File: config.mk
export PLATFORM = asap7
export DESIGN_NAME = bitscan_encoder
export DESIGN_NICKNAME = d
export VERILOG_FILES = /design/src/rtl/bitscan_pkg.sv /design/src/rtl/ffs_n.sv /design/src/rtl/bitscan_encoder.sv
export SDC_FILE = /design/constraint.sdc
export NUM_CORES = 1
export LEC_CHECK = 0
export BUFFER_PORTS_ARGS = -buffer_cell BUFx2_ASAP7_75t_R
export CAP_MARGIN = 30
export CORE_MARGIN = 1
export CORE_UTILIZATION = 53
export CORNER = WC
export DETAILED_ROUTE_END_ITERATION = 8
export PLACE_DENSITY = 0.81
export SYNTH_ARGS = -nofsm -noshare
export SYNTH_HDL_FRONTEND = slang
export SYNTH_SLANG_ARGS = --single-unit
File: constraint.sdc
# times in ps, capacitances in fF
create_clock -name clk -period 860 [get_ports clk]
set_input_delay 43 -clock clk [delete_from_list [all_inputs] [get_ports clk]]
set_output_delay 43 -clock clk [all_outputs]
set_load 1 [all_outputs]
File: src/rtl/bitscan_pkg.sv
// ============================================================================
// Module  : bitscan_pkg
// Brief   : Shared FSM state type and index-width helper for bitscan_encoder.
// Revision: 1.0
// ============================================================================
`default_nettype none

package bitscan_pkg;

  typedef enum logic [0:0] {
    IDLE = 1'b0,
    SCAN = 1'b1
  } state_t;

  // Index width for an n-bit vector; never narrower than one bit.
  function automatic int idx_width(input int n);
    return (n <= 2) ? 1 : $clog2(n);
  endfunction

endpackage

`default_nettype wire

File: src/rtl/ffs_n.sv
// ============================================================================
// Module  : ffs_n
// Brief   : Combinational find-first-set over N bits with selectable priority,
//           plus a flag that is high when exactly one bit is set.
// Revision: 1.0
// ============================================================================
`default_nettype none

module ffs_n
  import bitscan_pkg::*;
#(
  parameter int N         = 8,
  parameter bit LSB_FIRST = 1'b1,
  localparam int W        = idx_width(N)
) (
  input  logic [N-1:0] vec,
  output logic [W-1:0] idx,
  output logic         single
);

  // Later loop iterations overwrite earlier ones, so the scan direction
  // decides which set bit wins.
  generate
    if (LSB_FIRST) begin : g_lsb_first
      always_comb begin
        idx = '0;
        for (int i = N - 1; i >= 0; i--) begin
          if (vec[i]) idx = W'(i);
        end
      end
    end else begin : g_msb_first
      always_comb begin
        idx = '0;
        for (int i = 0; i < N; i++) begin
          if (vec[i]) idx = W'(i);
        end
      end
    end
  endgenerate

  assign single = (vec != '0) && ((vec & (vec - N'(1))) == '0);

endmodule

`default_nettype wire

File: src/rtl/bitscan_encoder.sv
// ============================================================================
// Module  : bitscan_encoder
// Brief   : Registered bit-scan encoder; reports the index of every set bit of
//           an accepted vector, one index per output handshake.
//           Optional: BITSCAN_ENC_ZERO_REPORT_EN (all-zero vector -> one beat).
// Revision: 1.0
// ============================================================================
`default_nettype none

module bitscan_encoder
  import bitscan_pkg::*;
#(
  parameter int N         = 8,
  parameter bit LSB_FIRST = 1'b1,
  localparam int W        = idx_width(N)
) (
  input  logic         clk,
  input  logic         rst_n,
  input  logic         en,
  input  logic         in_valid,
  output logic         in_ready,
  input  logic [N-1:0] in_vec,
  output logic         out_valid,
  input  logic         out_ready,
  output logic [W-1:0] out_idx,
  output logic         out_last,
  output logic         out_zero
);

  state_t         state, state_next;
  logic [N-1:0]   pending, pending_next;
  logic [N-1:0]   clr_mask;
  logic [W-1:0]   sel_idx;
  logic           sel_single;
  logic           accept;
  logic           fire;
  logic           zero_beat;

  ffs_n #(
    .N         (N),
    .LSB_FIRST (LSB_FIRST)
  ) u_ffs (
    .vec    (pending),
    .idx    (sel_idx),
    .single (sel_single)
  );

`ifdef BITSCAN_ENC_ZERO_REPORT_EN
  // An all-zero vector parks in SCAN with nothing pending for exactly one beat.
  assign zero_beat = (state == SCAN) && (pending == '0);
`else
  assign zero_beat = 1'b0;
`endif

  assign in_ready  = rst_n && en && (state == IDLE);
  assign out_valid = en && (state == SCAN);
  assign out_idx   = sel_idx;
  assign out_last  = sel_single || zero_beat;
  assign out_zero  = zero_beat;

  assign accept   = en && (state == IDLE) && in_valid;
  assign fire     = en && (state == SCAN) && out_ready;
  assign clr_mask = N'(1) << sel_idx;

  always_comb begin
    state_next   = state;
    pending_next = pending;
    case (state)
      IDLE: begin
        if (accept) begin
          pending_next = in_vec;
`ifdef BITSCAN_ENC_ZERO_REPORT_EN
          state_next = SCAN;
`else
          if (in_vec != '0) state_next = SCAN;
`endif
        end
      end
      SCAN: begin
        if (fire) begin
          pending_next = pending & ~clr_mask;
          if (out_last) state_next = IDLE;
        end
      end
      default: begin
        state_next   = IDLE;
        pending_next = '0;
      end
    endcase
  end

  always_ff @(posedge clk) begin
    if (!rst_n) begin
      state   <= IDLE;
      pending <= '0;
    end else begin
      state   <= state_next;
      pending <= pending_next;
    end
  end

endmodule

`default_nettype wire

* Yosys cells after proc, flatten, opt, wreduce, memory -nomap -nowiden *
Cells that the tools add are included.

operators by class
  $add $sub $neg = 1
  equal/unequal tests = 2
  shift-type cells = 1
  mux-type cells = 16
  bitwise logic cells = 4
  reductions and logical operators = 11

operator list
  kind                   number
  $mux W3                8
  $and A8 B8 Y8          2
  $mux W8                2
  $pmux W8 S2            1
  $reduce_bool A8 Y1     2
  $logic_not A8 Y1       1
  $not A8 Y8             1
  $shl A1 B3 Y8 const A  1
  $sub A8 B1 Y8 const B  1
  $logic_and A1 B1 Y1    7
  $mux W1                4
  $ne A2 B1 Y1 const B   1
  $ne A2 B2 Y1 const B   1
  $pmux W1 S2            1
  $reduce_and A2 Y1      1
  $not A1 Y1             1

storage, ports and cells
  flip-flop bits (word level) = 9
  output and inout bits = 7

* Logic depth before layout (Yosys ltp) *
Gate-level depths: netlist of run 1.

  depth after elaboration = 13
  depth in mapped cells = 7

* Modules after synthesis *
From an unflattened synthesis of run 1, not the netlist that was laid out.

second synthesis, totals
  cell total of the unflattened synthesis = 104
  area, all modules = 10.862 µm²

modules (own cells, without submodules)
  module           times used  cells an instance  area each (µm²)
  bitscan_encoder  1           78                 8.529
  ffs_n            1           26                 2.333

* Least setup slack after synthesis of run 1 *
No wires, ideal clock.

  path kind = register to output
  start point = register pending[0]
  end point = output port out_last
  arrival time = 300.5 ps
  data required time = 817.0 ps
  setup slack = 516.5 ps
  stages on the path, launching flop included = 6
  path buffers = 1
  path through = DFFHQNx1 AND4x2 AND4x1 AO21x1 OA21x2 BUFx6f

on the way
  word-level cells in the longest chain between the ends = 4
  elaborated cells on any way between the ends = 5

ends and longest elaborated chain
  item                    RTL line               RTL
  from (decl)             bitscan_encoder.sv:31  logic [N-1:0] pending, pending_next;
  from (signal assigned)  bitscan_encoder.sv:98  pending <= pending_next;
  $sub A8 B1 Y8           ffs_n.sv:41            assign single = (vec != '0) && ((vec & (vec - N'(1))) == '0);
  $and A8 B8 Y8           ffs_n.sv:41
  $logic_not A8 Y1        ffs_n.sv:41
  $logic_and A1 B1 Y1 *   ffs_n.sv:41
  to (decl)               bitscan_encoder.sv:26  output logic out_last,

Mark *: on every way between the ends. The rest lies on a longest branch, timed or not.

* Final worst setup path of run 1 *
Ends and elaborated chain as after synthesis.

==> results of run 1 <==
==> cell usage in the layout (no fill, tap or decap), drive strengths merged, types with 4 or more instances in the layout <==
cell type	instances
NOR2	10
AND2	7
DFFHQN	9
NAND2	10
AND3	4
BUF	22
OA21	9
AO21	6
INV	7
OA211	7
==> metrics by stage <==
step	hold WS, ps	total power (uW)	area, um2
after global placement	86.2	21.5	11.6
after floorplan	43.5	20.1	10.0
after CTS	22.8	28.2	11.9
after detailed placement	86.2	21.6	11.6
after global routing	22.3	29.1	11.9
final	21.2	28.2	11.9
==> power groups by stage <==
stage          clock network [uW]  logic [uW]  registers, uW
3_5_place_dp                    0        9.58           12.0
4_1_cts                      6.89        9.60           11.7
2_1_floorplan                   0        8.48           11.6
3_3_place_gp                    0        9.45           12.0
6_report                     6.88        9.53           11.7
5_1_grt                      7.25        10.0           11.8
==> cell type report <==
class | count | share of cell area
inverter | 7 | 0.0258
multi-input combinational | 65 | 0.541
timing repair buffer | 18 | 0.110
clock buffer | 4 | 0.0245
tie | 1 | 0.00368
tap | 30 | 0.0736
sequential | 9 | 0.221
==> per-layer routing <==
layer	up-vias	GRT usage	share of wire
M1	332	-	-
M2	400	0.118	0.38
M3	52	0.111	0.46
M4	8	0.0371	0.13
M5	0	0.0242	0.028
M6	0	0	0
M7	-	0	0
==> flip-flops by register name, summed over array words and instances, names as in the netlist <==
signal,flops
pending,8
state,1
==> critical path: stages, from the launching register on <==
cell and delay (ps):
DFFHQNx1 114, AND4x2 81, AND4x1 49, AO21x1 25, OA21x2 36, BUFx2 30
==> cell usage after synthesis (all sizes together) <==
cell    count
AO21        6
OA21        9
NAND2      10
DFFHQN      9
OA22        1
OR3         2
AND4        2
OA211       7
TIELO       1
BUF         7
AND3        4
AOI21       1
NOR2       10
INV         7
OR4         2
AO31        1
OAI21       2
AND2        7
AO22        1
==> cells by family (layout without fill, tap and decap cells) <==
logic type,Yosys count,in the layout
AND/OR/NAND/NOR,37,37
AO/OA/AOI/OAI,28,28
buffers and inverters,14,29
flip-flops,9,9
other,1,1
==> how the worst min path moves through the flow <==
stage | to | cells past startpoint
floorplan | state$_SDFF_PN0_ | 2
global placement | state$_SDFF_PN0_ | 3
detailed placement | state$_SDFF_PN0_ | 3
CTS | state$_SDFF_PN0_ | 3
global route | state$_SDFF_PN0_ | 3
finish | state$_SDFF_PN0_ | 3
==> impl_metrics.json, run 1 <==
{
  "status": "completed",
  "synth.distinct_cells": 22,
  "slew_headroom": 0.582,
  "synth_compound_area_frac": 0.311,
  "yosys.area.top_type": "DFFHQNx1",
  "start_util": 0.572,
  "cts_setup_buffers": 0,
  "clock_path_buffers": 2,
  "ir_drop_mv": 0.797,
  "cts_sinks": 9,
  "powerDensity_nw_per_um2": 2370,
  "fin_skew_ps": 3.36,
  "via_count": 792,
  "min_period_ps": 437,
  "dr.pass1.iters": 2,
  "ff2ff_path_depth": 5,
  "yosys_warnings": 1,
  "die_area_um2": 40.3,
  "endpoint_kind": "output pin",
  "hold_viol_final": 0,
  "criticalPathCategory": "register to output pin",
  "hp-start": "rst_n",
  "drc": 0,
  "cts_hold_buf": 0,
  "routedLengthm2_um": 68,
  "vias_per_cell": 5.91,
  "seqPwrFrac": 0.417,
  "synthesis.nets": 102,
  "fmax_mhz": 2290,
  "grt_pass1_vias": 762,
  "area_growth_syn_to_layout_pct": 18.6,
  "grt_max_degree": 13,
  "top_level_ports": 20,
  "gr-total-overflow": 0,
  "fill_cells": 99,
  "start_kind": "register",
  "syn_area_um2": 10.0,
  "finalCoreUtilization": 0.679,
  "r2r_end": "pending[5]$_SDFFE_PN0P_",
  "cts-root-buf": "BUFx2",
  "routed_wirelength_um": 181,
  "cts-buffers-inserted": 3,
  "yosys.area_share.adder": 0,
  "reg2reg_slack_ps": 473,
  "cts_tree": "done",
  "rsz0062_at_grt": "no",
  "power.switching_uw": 8.47,
  "grt_first_pass_wirelength_um": 306,
  "swShare": 0.301,
  "dieWidth_um": 6.35,
  "fin_setup_tns_ps": 0,
  "synth-xor-area-share": 0,
  "worst_pin_slew_ps": 134,
  "min_path_type": "input port to register",
  "fin_cells": 134,
  "pwr-share-clk": 0.244,
  "timing.rr.start": "state$_SDFF_PN0_",
  "htree_levels": 1,
  "drive_above_1_share": 0.462,
  "ys_seq_elements": 9,
  "pre_cts_ws_ps": 473,
  "comb_power_share": 0.339,
  "internal-power_uw": 19.5,
  "clk_pin_slew_ps": 27,
  "dieHeight_um": 6.35,
  "gp_congestion": 0.503,
  "setup_violations": 0,
  "required_ps": 817,
  "area.sequential_um2": 2.62,
  "synth-simple-area-share": 0.330,
  "cts_resized": 0,
  "dr_wl_m4_um": 23,
  "detail_route.iter0.violations": 31,
  "post_drt_wl_per_cell_um": 1.35,
  "synth.top_cell.area_share": 0.262,
  "dp_hpwl_um": 152,
  "crit_fanout": 7,
  "ant_nets": 0,
  "multi_input_area_um2": 6.43,
  "clk_latency_ps": 56,
  "power.leakage_uw": 0.137,
  "max-cap-violations": 0,
  "row_count": 15,
  "place_inst": 130,
  "synth_comb_area_leader": "simple AND/OR/NAND/NOR gates",
  "ys_seq_area_frac": 0.262,
  "worst-endpoint-arrival_ps": 394,
  "antennaDiodeCount": 0,
  "finalWorstSetupSlack_ps": 423,
  "port_buffers": 18,
  "grt.total_usage": 0.0590,
  "synthCells": 89,
  "slew_violations": 0,
  "wl_m3_um": 83,
  "core-area_um2": 17.5,
  "cp-endpoint": "out_last",
  "fin_crit_sh": 0.508,
  "syn_area_per_cell_um2": 0.113,
  "crit_start": "pending[0]$_SDFFE_PN0P_",
  "synth_area_leaders": "DFFHQNx1 (26%), OA21x2 (9.2%), NAND2x1 (8.7%)",
  "finalNetCount": 118
}
Power figures use the tool's default switching activity.
==> run 2: changes to the inputs <==
--- a/config.mk
+++ b/config.mk
@@ -8,10 +8,10 @@
 export BUFFER_PORTS_ARGS = -buffer_cell BUFx2_ASAP7_75t_R
 export CAP_MARGIN = 30
 export CORE_MARGIN = 1
-export CORE_UTILIZATION = 53
+export CORE_UTILIZATION = 47
 export CORNER = WC
 export DETAILED_ROUTE_END_ITERATION = 8
-export PLACE_DENSITY = 0.81
+export PLACE_DENSITY = 0.77
 export SYNTH_ARGS = -nofsm -noshare
 export SYNTH_HDL_FRONTEND = slang
 export SYNTH_SLANG_ARGS = --single-unit
==> constraint.sdc (replaced) <==
# times in ps, capacitances in fF
create_clock -name clk -period 388 [get_ports clk]
set_input_delay 19.4 -clock clk [delete_from_list [all_inputs] [get_ports clk]]
set_output_delay 19.4 -clock clk [all_outputs]
set_load 1 [all_outputs]
==> run 2 against run 1 <==
Net effect: critical path type unchanged; clock-buffer cell count is the same; die area grew 8.7%; worst hold slack lost 3.0 ps; critical endpoint unchanged; largest cell class unchanged; register-to-register slack lost 430 ps; cell area grew 7.7%; first-iteration DRC count shrank 35%; global-route usage grew 0.20 points; sequential cell count is the same; utilization shrank 3.4 points; routed wire length grew 8.8%.
==> impl_metrics.json, run 2 (synthesis gave the netlist of run 1 again) <==
{
  "comb_power_share": 0.374,
  "layout_common_cells": "BUFx2 (29), NAND2x1 (10), NOR2x1 (10)",
  "fin_setup_tns_ps": 0,
  "clk_latency_ps": 58,
  "drive_above_1_share": 0.513,
  "top_regs": "pending x8, state x1",
  "clock_path_buffers": 2,
  "largest_register_ffs": 8,
  "whs_path_depth": 4,
  "ir_drop_mv": 1.79,
  "grt_pass1_vias": 816,
  "min_path_type": "input port to register",
  "antennaDiodeCount": 0,
  "drc": 0,
  "final_common_cell": "BUFx2",
  "slew_violations": 0,
  "regMostFlops": "pending",
  "grt.total_usage": 0.0611,
  "status": "completed",
  "m3_usage": 0.116,
  "clk_pin_slew_ps": 29,
  "endpoint_kind": "output pin",
  "fmax_mhz": 2640,
  "finalCoreUtilization": 0.646,
  "detail_route.iter0.violations": 20,
  "core-area_um2": 19.8,
  "row_count": 16,
  "grt_first_pass_wirelength_um": 325,
  "fin_skew_ps": 4.70,
  "die_area_um2": 43.8,
  "rsz0062_at_grt": "yes",
  "dr.pass1.iters": 2,
  "power.leakage_uw": 0.153,
  "ff2ff_path_depth": 7,
  "placed_cell_area_um2": 11.7,
  "powerDensity_nw_per_um2": 5080,
  "internal-power_uw": 45.2,
  "grt.m4_usage": 0.0265,
  "cts_sinks": 9,
  "htree_levels": 1,
  "dp_hpwl_um": 157,
  "top_level_ports": 20,
  "cts-buffers-inserted": 3,
  "slew_headroom": 0.653,
  "cts-root-buf": "BUFx2",
  "cts_tree": "done",
  "hold_viol_final": 0,
  "fin_crit_sh": 0.978,
  "top_usage_layer": "M2",
  "fill_cells": 112,
  "dieWidth_um": 6.62,
  "required_ps": 369,
  "setup_violations": 0,
  "p_total_uw": 65.1,
  "use_m2": 0.122,
  "finalWorstSetupSlack_ps": 8.67,
  "criticalPathCategory": "register to output pin",
  "seqPwrFrac": 0.387,
  "dieHeight_um": 6.62,
  "grt_max_degree": 10,
  "post_drt_wl_per_cell_um": 1.34,
  "final_cell_area_um2": 12.8,
  "worst_pin_slew_ps": 111,
  "worst-endpoint-arrival_ps": 360,
  "swShare": 0.303,
  "crit_fanout": 3,
  "finalNetCount": 129,
  "area_growth_syn_to_layout_pct": 27.8,
  "min_period_ps": 379,
  "port_buffers": 18,
  "start_kind": "register",
  "gr-total-overflow": 0,
  "via_count": 832,
  "routed_wirelength_um": 197,
  "max-cap-violations": 0,
  "ant_nets": 0,
  "power.switching_uw": 19.7,
  "pre_cts_ws_ps": 41.0,
  "vias_per_cell": 5.66,
  "gp_congestion": 0.555,
  "pwr-share-clk": 0.240,
  "start_util": 0.505
}
[run 2: power groups by stage]
| stage | logic, uW | registers [uW] | clock network [uW] |
|---|---|---|---|
| 5_1_grt | 25.5 | 25.2 | 16.9 |
| 2_1_floorplan | 18.7 | 25.7 | 0 |
| 3_5_place_dp | 21.7 | 26.3 | 0 |
| 6_report | 24.3 | 25.2 | 15.6 |
| 3_3_place_gp | 21.6 | 26.2 | 0 |
| 4_1_cts | 24.0 | 25.1 | 15.6 |
[run 2: repair_timing]
item | CTS | global route
setup endpoints to repair | 1 | 1
pin swaps | 1 | 0
setup buffers | 8 | 0
endpoints found under the hold margin | 1 | 1
gates resized for setup | 0 | 1
hold buffers | 1 | 1
[run 2: routing by layer]
layer	wire length [um]	vias to the layer above
M5	8	0
M7	0	-
M6	0	0
M4	20	9
M2	74	422
M3	93	47
M1	-	354
[run 2: metrics by stage]
stage | hold WS [ps] | instances
4_1_cts | 0.505 | 146
6_report | 18.2 | 147
3_5_place_dp | 62.9 | 133
2_1_floorplan | 19.9 | 89
3_3_place_gp | 63.0 | 133
5_1_grt | 16.4 | 147
[run 2: final cells by class]
class	count	area, um2	area share
timing repair buffer	29	2.17	0.170
clock buffer	4	0.292	0.0228
tap	32	0.933	0.0729
sequential	9	2.62	0.205
tie	1	0.0437	0.00342
inverter	7	0.306	0.0239
multi-input combinational	65	6.43	0.502
[run 2: worst paths after layout]
| path | slack [ps] | from | endpoint |
|---|---|---|---|
| worst max register to register | 45 | pending[1]$_SDFFE_PN0P_ | state$_SDFF_PN0_ |
| worst min-delay path | 18 | in_vec[4] | pending[4]$_SDFFE_PN0P_ |
| worst min register to register | 128 | state$_SDFF_PN0_ | state$_SDFF_PN0_ |
| worst max-delay path | 9 | pending[1]$_SDFFE_PN0P_ | out_last |
[run 2: worst max-delay path, stage by stage (launching register included)]
cell	delay, ps
DFFHQNx1	89
BUFx2	43
AO31x2	33
OA211x2	56
OA21x2	28
OA21x2	28
BUFx3	28
==> run 3: changes to the inputs <==
--- a/config.mk
+++ b/config.mk
@@ -5,13 +5,15 @@
 export SDC_FILE = /design/constraint.sdc
 export NUM_CORES = 1
 export LEC_CHECK = 0
+export ABC_AREA = 1
 export BUFFER_PORTS_ARGS = -buffer_cell BUFx2_ASAP7_75t_R
 export CAP_MARGIN = 30
 export CORE_MARGIN = 1
 export CORE_UTILIZATION = 47
 export CORNER = WC
 export DETAILED_ROUTE_END_ITERATION = 8
-export PLACE_DENSITY = 0.77
+export GPL_ROUTABILITY_DRIVEN = 0
+export PLACE_DENSITY = 0.76
 export SYNTH_ARGS = -nofsm -noshare
 export SYNTH_HDL_FRONTEND = slang
 export SYNTH_SLANG_ARGS = --single-unit
==> run 3 against run 2 <==
Net effect: non-clock buffer count shrank 3; global-route usage shrank 0.33 points; total power grew 2.6%; utilization grew 0.51 points; clock-buffer cell count is the same; setup slack lost 1.0 ps; routed wire length is the same; combinational power grew 7%; sequential cell count is the same; clock skew shrank 0.79 ps.
==> impl_metrics.json, run 3 <==
{
  "clk_latency_ps": 56,
  "finalCoreUtilization": 0.651,
  "fin_setup_tns_ps": 0,
  "largest_register_ffs": 8,
  "synth_comb_area_leader": "compound AO/OA/AOI/OAI gates",
  "whs_path_depth": 3,
  "cts_sinks": 9,
  "start_kind": "register",
  "synth-xor-area-share": 0.0159,
  "topRoutingLayerUsed": "M5",
  "cts_hold_buf": 0,
  "die_area_um2": 44.1,
  "pwr-share-clk": 0.231,
  "port_buffers": 18,
  "fmax_mhz": 2630,
  "crit_chain": "NAND2x1 > NOR2x1 > XOR2x2 > NAND3x1 > INVx1 > BUFx3",
  "synth_commonest_cells": "INVx1 (14), DFFHQNx1 (9), NAND2x1 (9), OA21x2 (9)",
  "criticalPathCategory": "register to output pin",
  "dr_wl_m4_um": 18,
  "dr.pass1.iters": 4,
  "internal-power_uw": 45.1,
  "start_util": 0.510,
  "gr-total-overflow": 0,
  "synth-simple-area-share": 0.295,
  "swShare": 0.322,
  "routedLengthm2_um": 79,
  "cts-buffers-inserted": 3,
  "clock_path_buffers": 2,
  "ys.flop_type": "DFFHQNx1",
  "drive_above_1_share": 0.436,
  "min_path_type": "input port to register",
  "power.leakage_uw": 0.151,
  "status": "completed",
  "row_count": 16,
  "hold_end": "pending[7]$_SDFFE_PN0P_",
  "fin_crit_sh": 0.980,
  "slew_violations": 0,
  "max-cap-violations": 0,
  "final_common_cell": "BUFx2",
  "grt_pass1_vias": 793,
  "layout_common_cells": "BUFx2 (29), INVx1 (13), NAND2x1 (9), OA21x2 (9), DFFHQNx1 (9)",
  "htree_levels": 1,
  "synth.most_common_cell": "INVx1",
  "endpoint_kind": "output pin",
  "timing.critical_path.buf_inv": 2,
  "ir_drop_mv": 2.04,
  "synthesis.nets": 103,
  "dp_hpwl_um": 165,
  "worst-endpoint-arrival_ps": 361,
  "synth.distinct_cells": 21,
  "crit_fanout": 4,
  "syn_area_um2": 10.1,
  "synth.top_cell.area_share": 0.259,
  "ys_seq_elements": 9,
  "dieHeight_um": 6.64,
  "core-area_um2": 19.8,
  "slew_headroom": 0.753,
  "min_period_ps": 380,
  "hp-start": "in_vec[7]",
  "fill_cells": 123,
  "synth_area_leaders": "DFFHQNx1 (26%), OA21x2 (9.1%), AOI21x1 (8.1%)",
  "yosys.area_share.adder": 0,
  "p_total_uw": 66.7,
  "ff2ff_path_depth": 7,
  "synth_compound_area_frac": 0.320,
  "r2r_end": "state$_SDFF_PN0_",
  "syn_area_per_cell_um2": 0.112,
  "ant_nets": 0,
  "grt.total_usage": 0.0578,
  "wl_m3_um": 92,
  "dieWidth_um": 6.64,
  "via_count": 771,
  "yosys.area.top_type": "DFFHQNx1",
  "seqPwrFrac": 0.379,
  "ys_seq_area_frac": 0.259,
  "area_growth_syn_to_layout_pct": 27.5,
  "top_level_ports": 20,
  "antennaDiodeCount": 0,
  "post_drt_wl_per_cell_um": 1.32,
  "comb_power_share": 0.390,
  "final_cell_area_um2": 12.9,
  "area.sequential_um2": 2.62,
  "drc": 0,
  "cp_slowest_cell": "DFFHQNx1",
  "async_reset_ff_frac": 0,
  "power.switching_uw": 21.5,
  "powerDensity_nw_per_um2": 5170,
  "cts-root-buf": "BUFx2",
  "top_regs": "pending x8, state x1",
  "multi_input_area_um2": 6.39,
  "clk_pin_slew_ps": 28,
  "routed_wirelength_um": 197,
  "placed_cell_area_um2": 12.1,
  "fin_skew_ps": 3.90,
  "setup_violations": 0,
  "regMostFlops": "pending",
  "cts_tree": "done",
  "cpLargestDelayFamily": "simple AND/OR/NAND/NOR gates",
  "synthCells": 90,
  "worst_pin_slew_ps": 78.9,
  "yosys_warnings": 1,
  "detail_route.iter0.violations": 13,
  "hold_viol_final": 0,
  "grt_first_pass_wirelength_um": 320,
  "timing.rr.start": "pending[1]$_SDFFE_PN0P_",
  "cp_slowest_stage_delay_ps": 98,
  "reg2reg_slack_ps": 35,
  "required_ps": 369,
  "grt_max_degree": 8,
  "finalNetCount": 131,
  "vias_per_cell": 5.17,
  "timing.hold.ws_ps": 0.349
}
[run 3: cell type report]
class,count,area share
repair buffers,26,0.148
flip-flops and latches,9,0.203
tie cells,1,0.00339
multi-input cells,62,0.495
well taps,32,0.0723
inverters,15,0.0554
clock buffers,4,0.0226
[run 3: how the worst max path moves through the flow]
stage	from	end	slack, ps	cells after the start
2_1_floorplan	state$_SDFF_PN0_	pending[1]$_SDFFE_PN0P_	61	8
4_1_cts	pending[1]$_SDFFE_PN0P_	out_last	6	7
3_5_place_dp	state$_SDFF_PN0_	pending[3]$_SDFFE_PN0P_	56	5
6_report	pending[1]$_SDFFE_PN0P_	out_last	8	6
3_3_place_gp	state$_SDFF_PN0_	pending[3]$_SDFFE_PN0P_	56	5
5_1_grt	pending[1]$_SDFFE_PN0P_	out_last	-6	6
[run 3: per-layer routing]
metal / global-route usage / vias to the layer above
M1: - / 347
M2: 0.125 / 376
M3: 0.112 / 41
M4: 0.0314 / 7
M5: 0.0151 / 0
M6: 0 / 0
M7: 0 / -
[run 3: metrics by stage]
stage | setup slack, ps | instances
final | 7.64 | 149
after global routing | -6.47 | 149
after CTS | 5.50 | 143
after detailed placement | 56.4 | 139
after global placement | 56.4 | 139
after floorplan | 61.1 | 90
[run 3: cell families after synthesis]
| family | count (synthesis) |
|---|---|
| other | 1 |
| DFF | 9 |
| AOI/OAI and AO/OA | 30 |
| buffers and inverters | 18 |
| and+or+nand+nor | 31 |
| xor gates and xnor gates | 1 |
[run 3: worst reg2reg max path: stages (launching register included)]
cell and delay, ps:
DFFHQNx1 98, NAND2x1 48, NOR2x1 36, XOR2x2 49
NAND3x1 29, BUFx2 35, OAI21x1 15, AOI21x1 20
[run 3: power by group through the flow]
stage	Sequential, uW	Combinational [uW]	Clock, uW
after floorplan	25.8	17.4	0
after global placement	26.1	22.6	0
after detailed placement	26.1	22.8	0
after CTS	25.4	22.9	15.3
after global routing	25.4	27.3	16.1
final	25.3	26.0	15.4
[run 3: repair_timing]
| item | 4_1_cts | 5_1_grt |
|---|---|---|
| setup buffers | 0 | 6 |
| gates resized for setup | 0 | 2 |
| endpoints found under the setup margin | 0 | 1 |
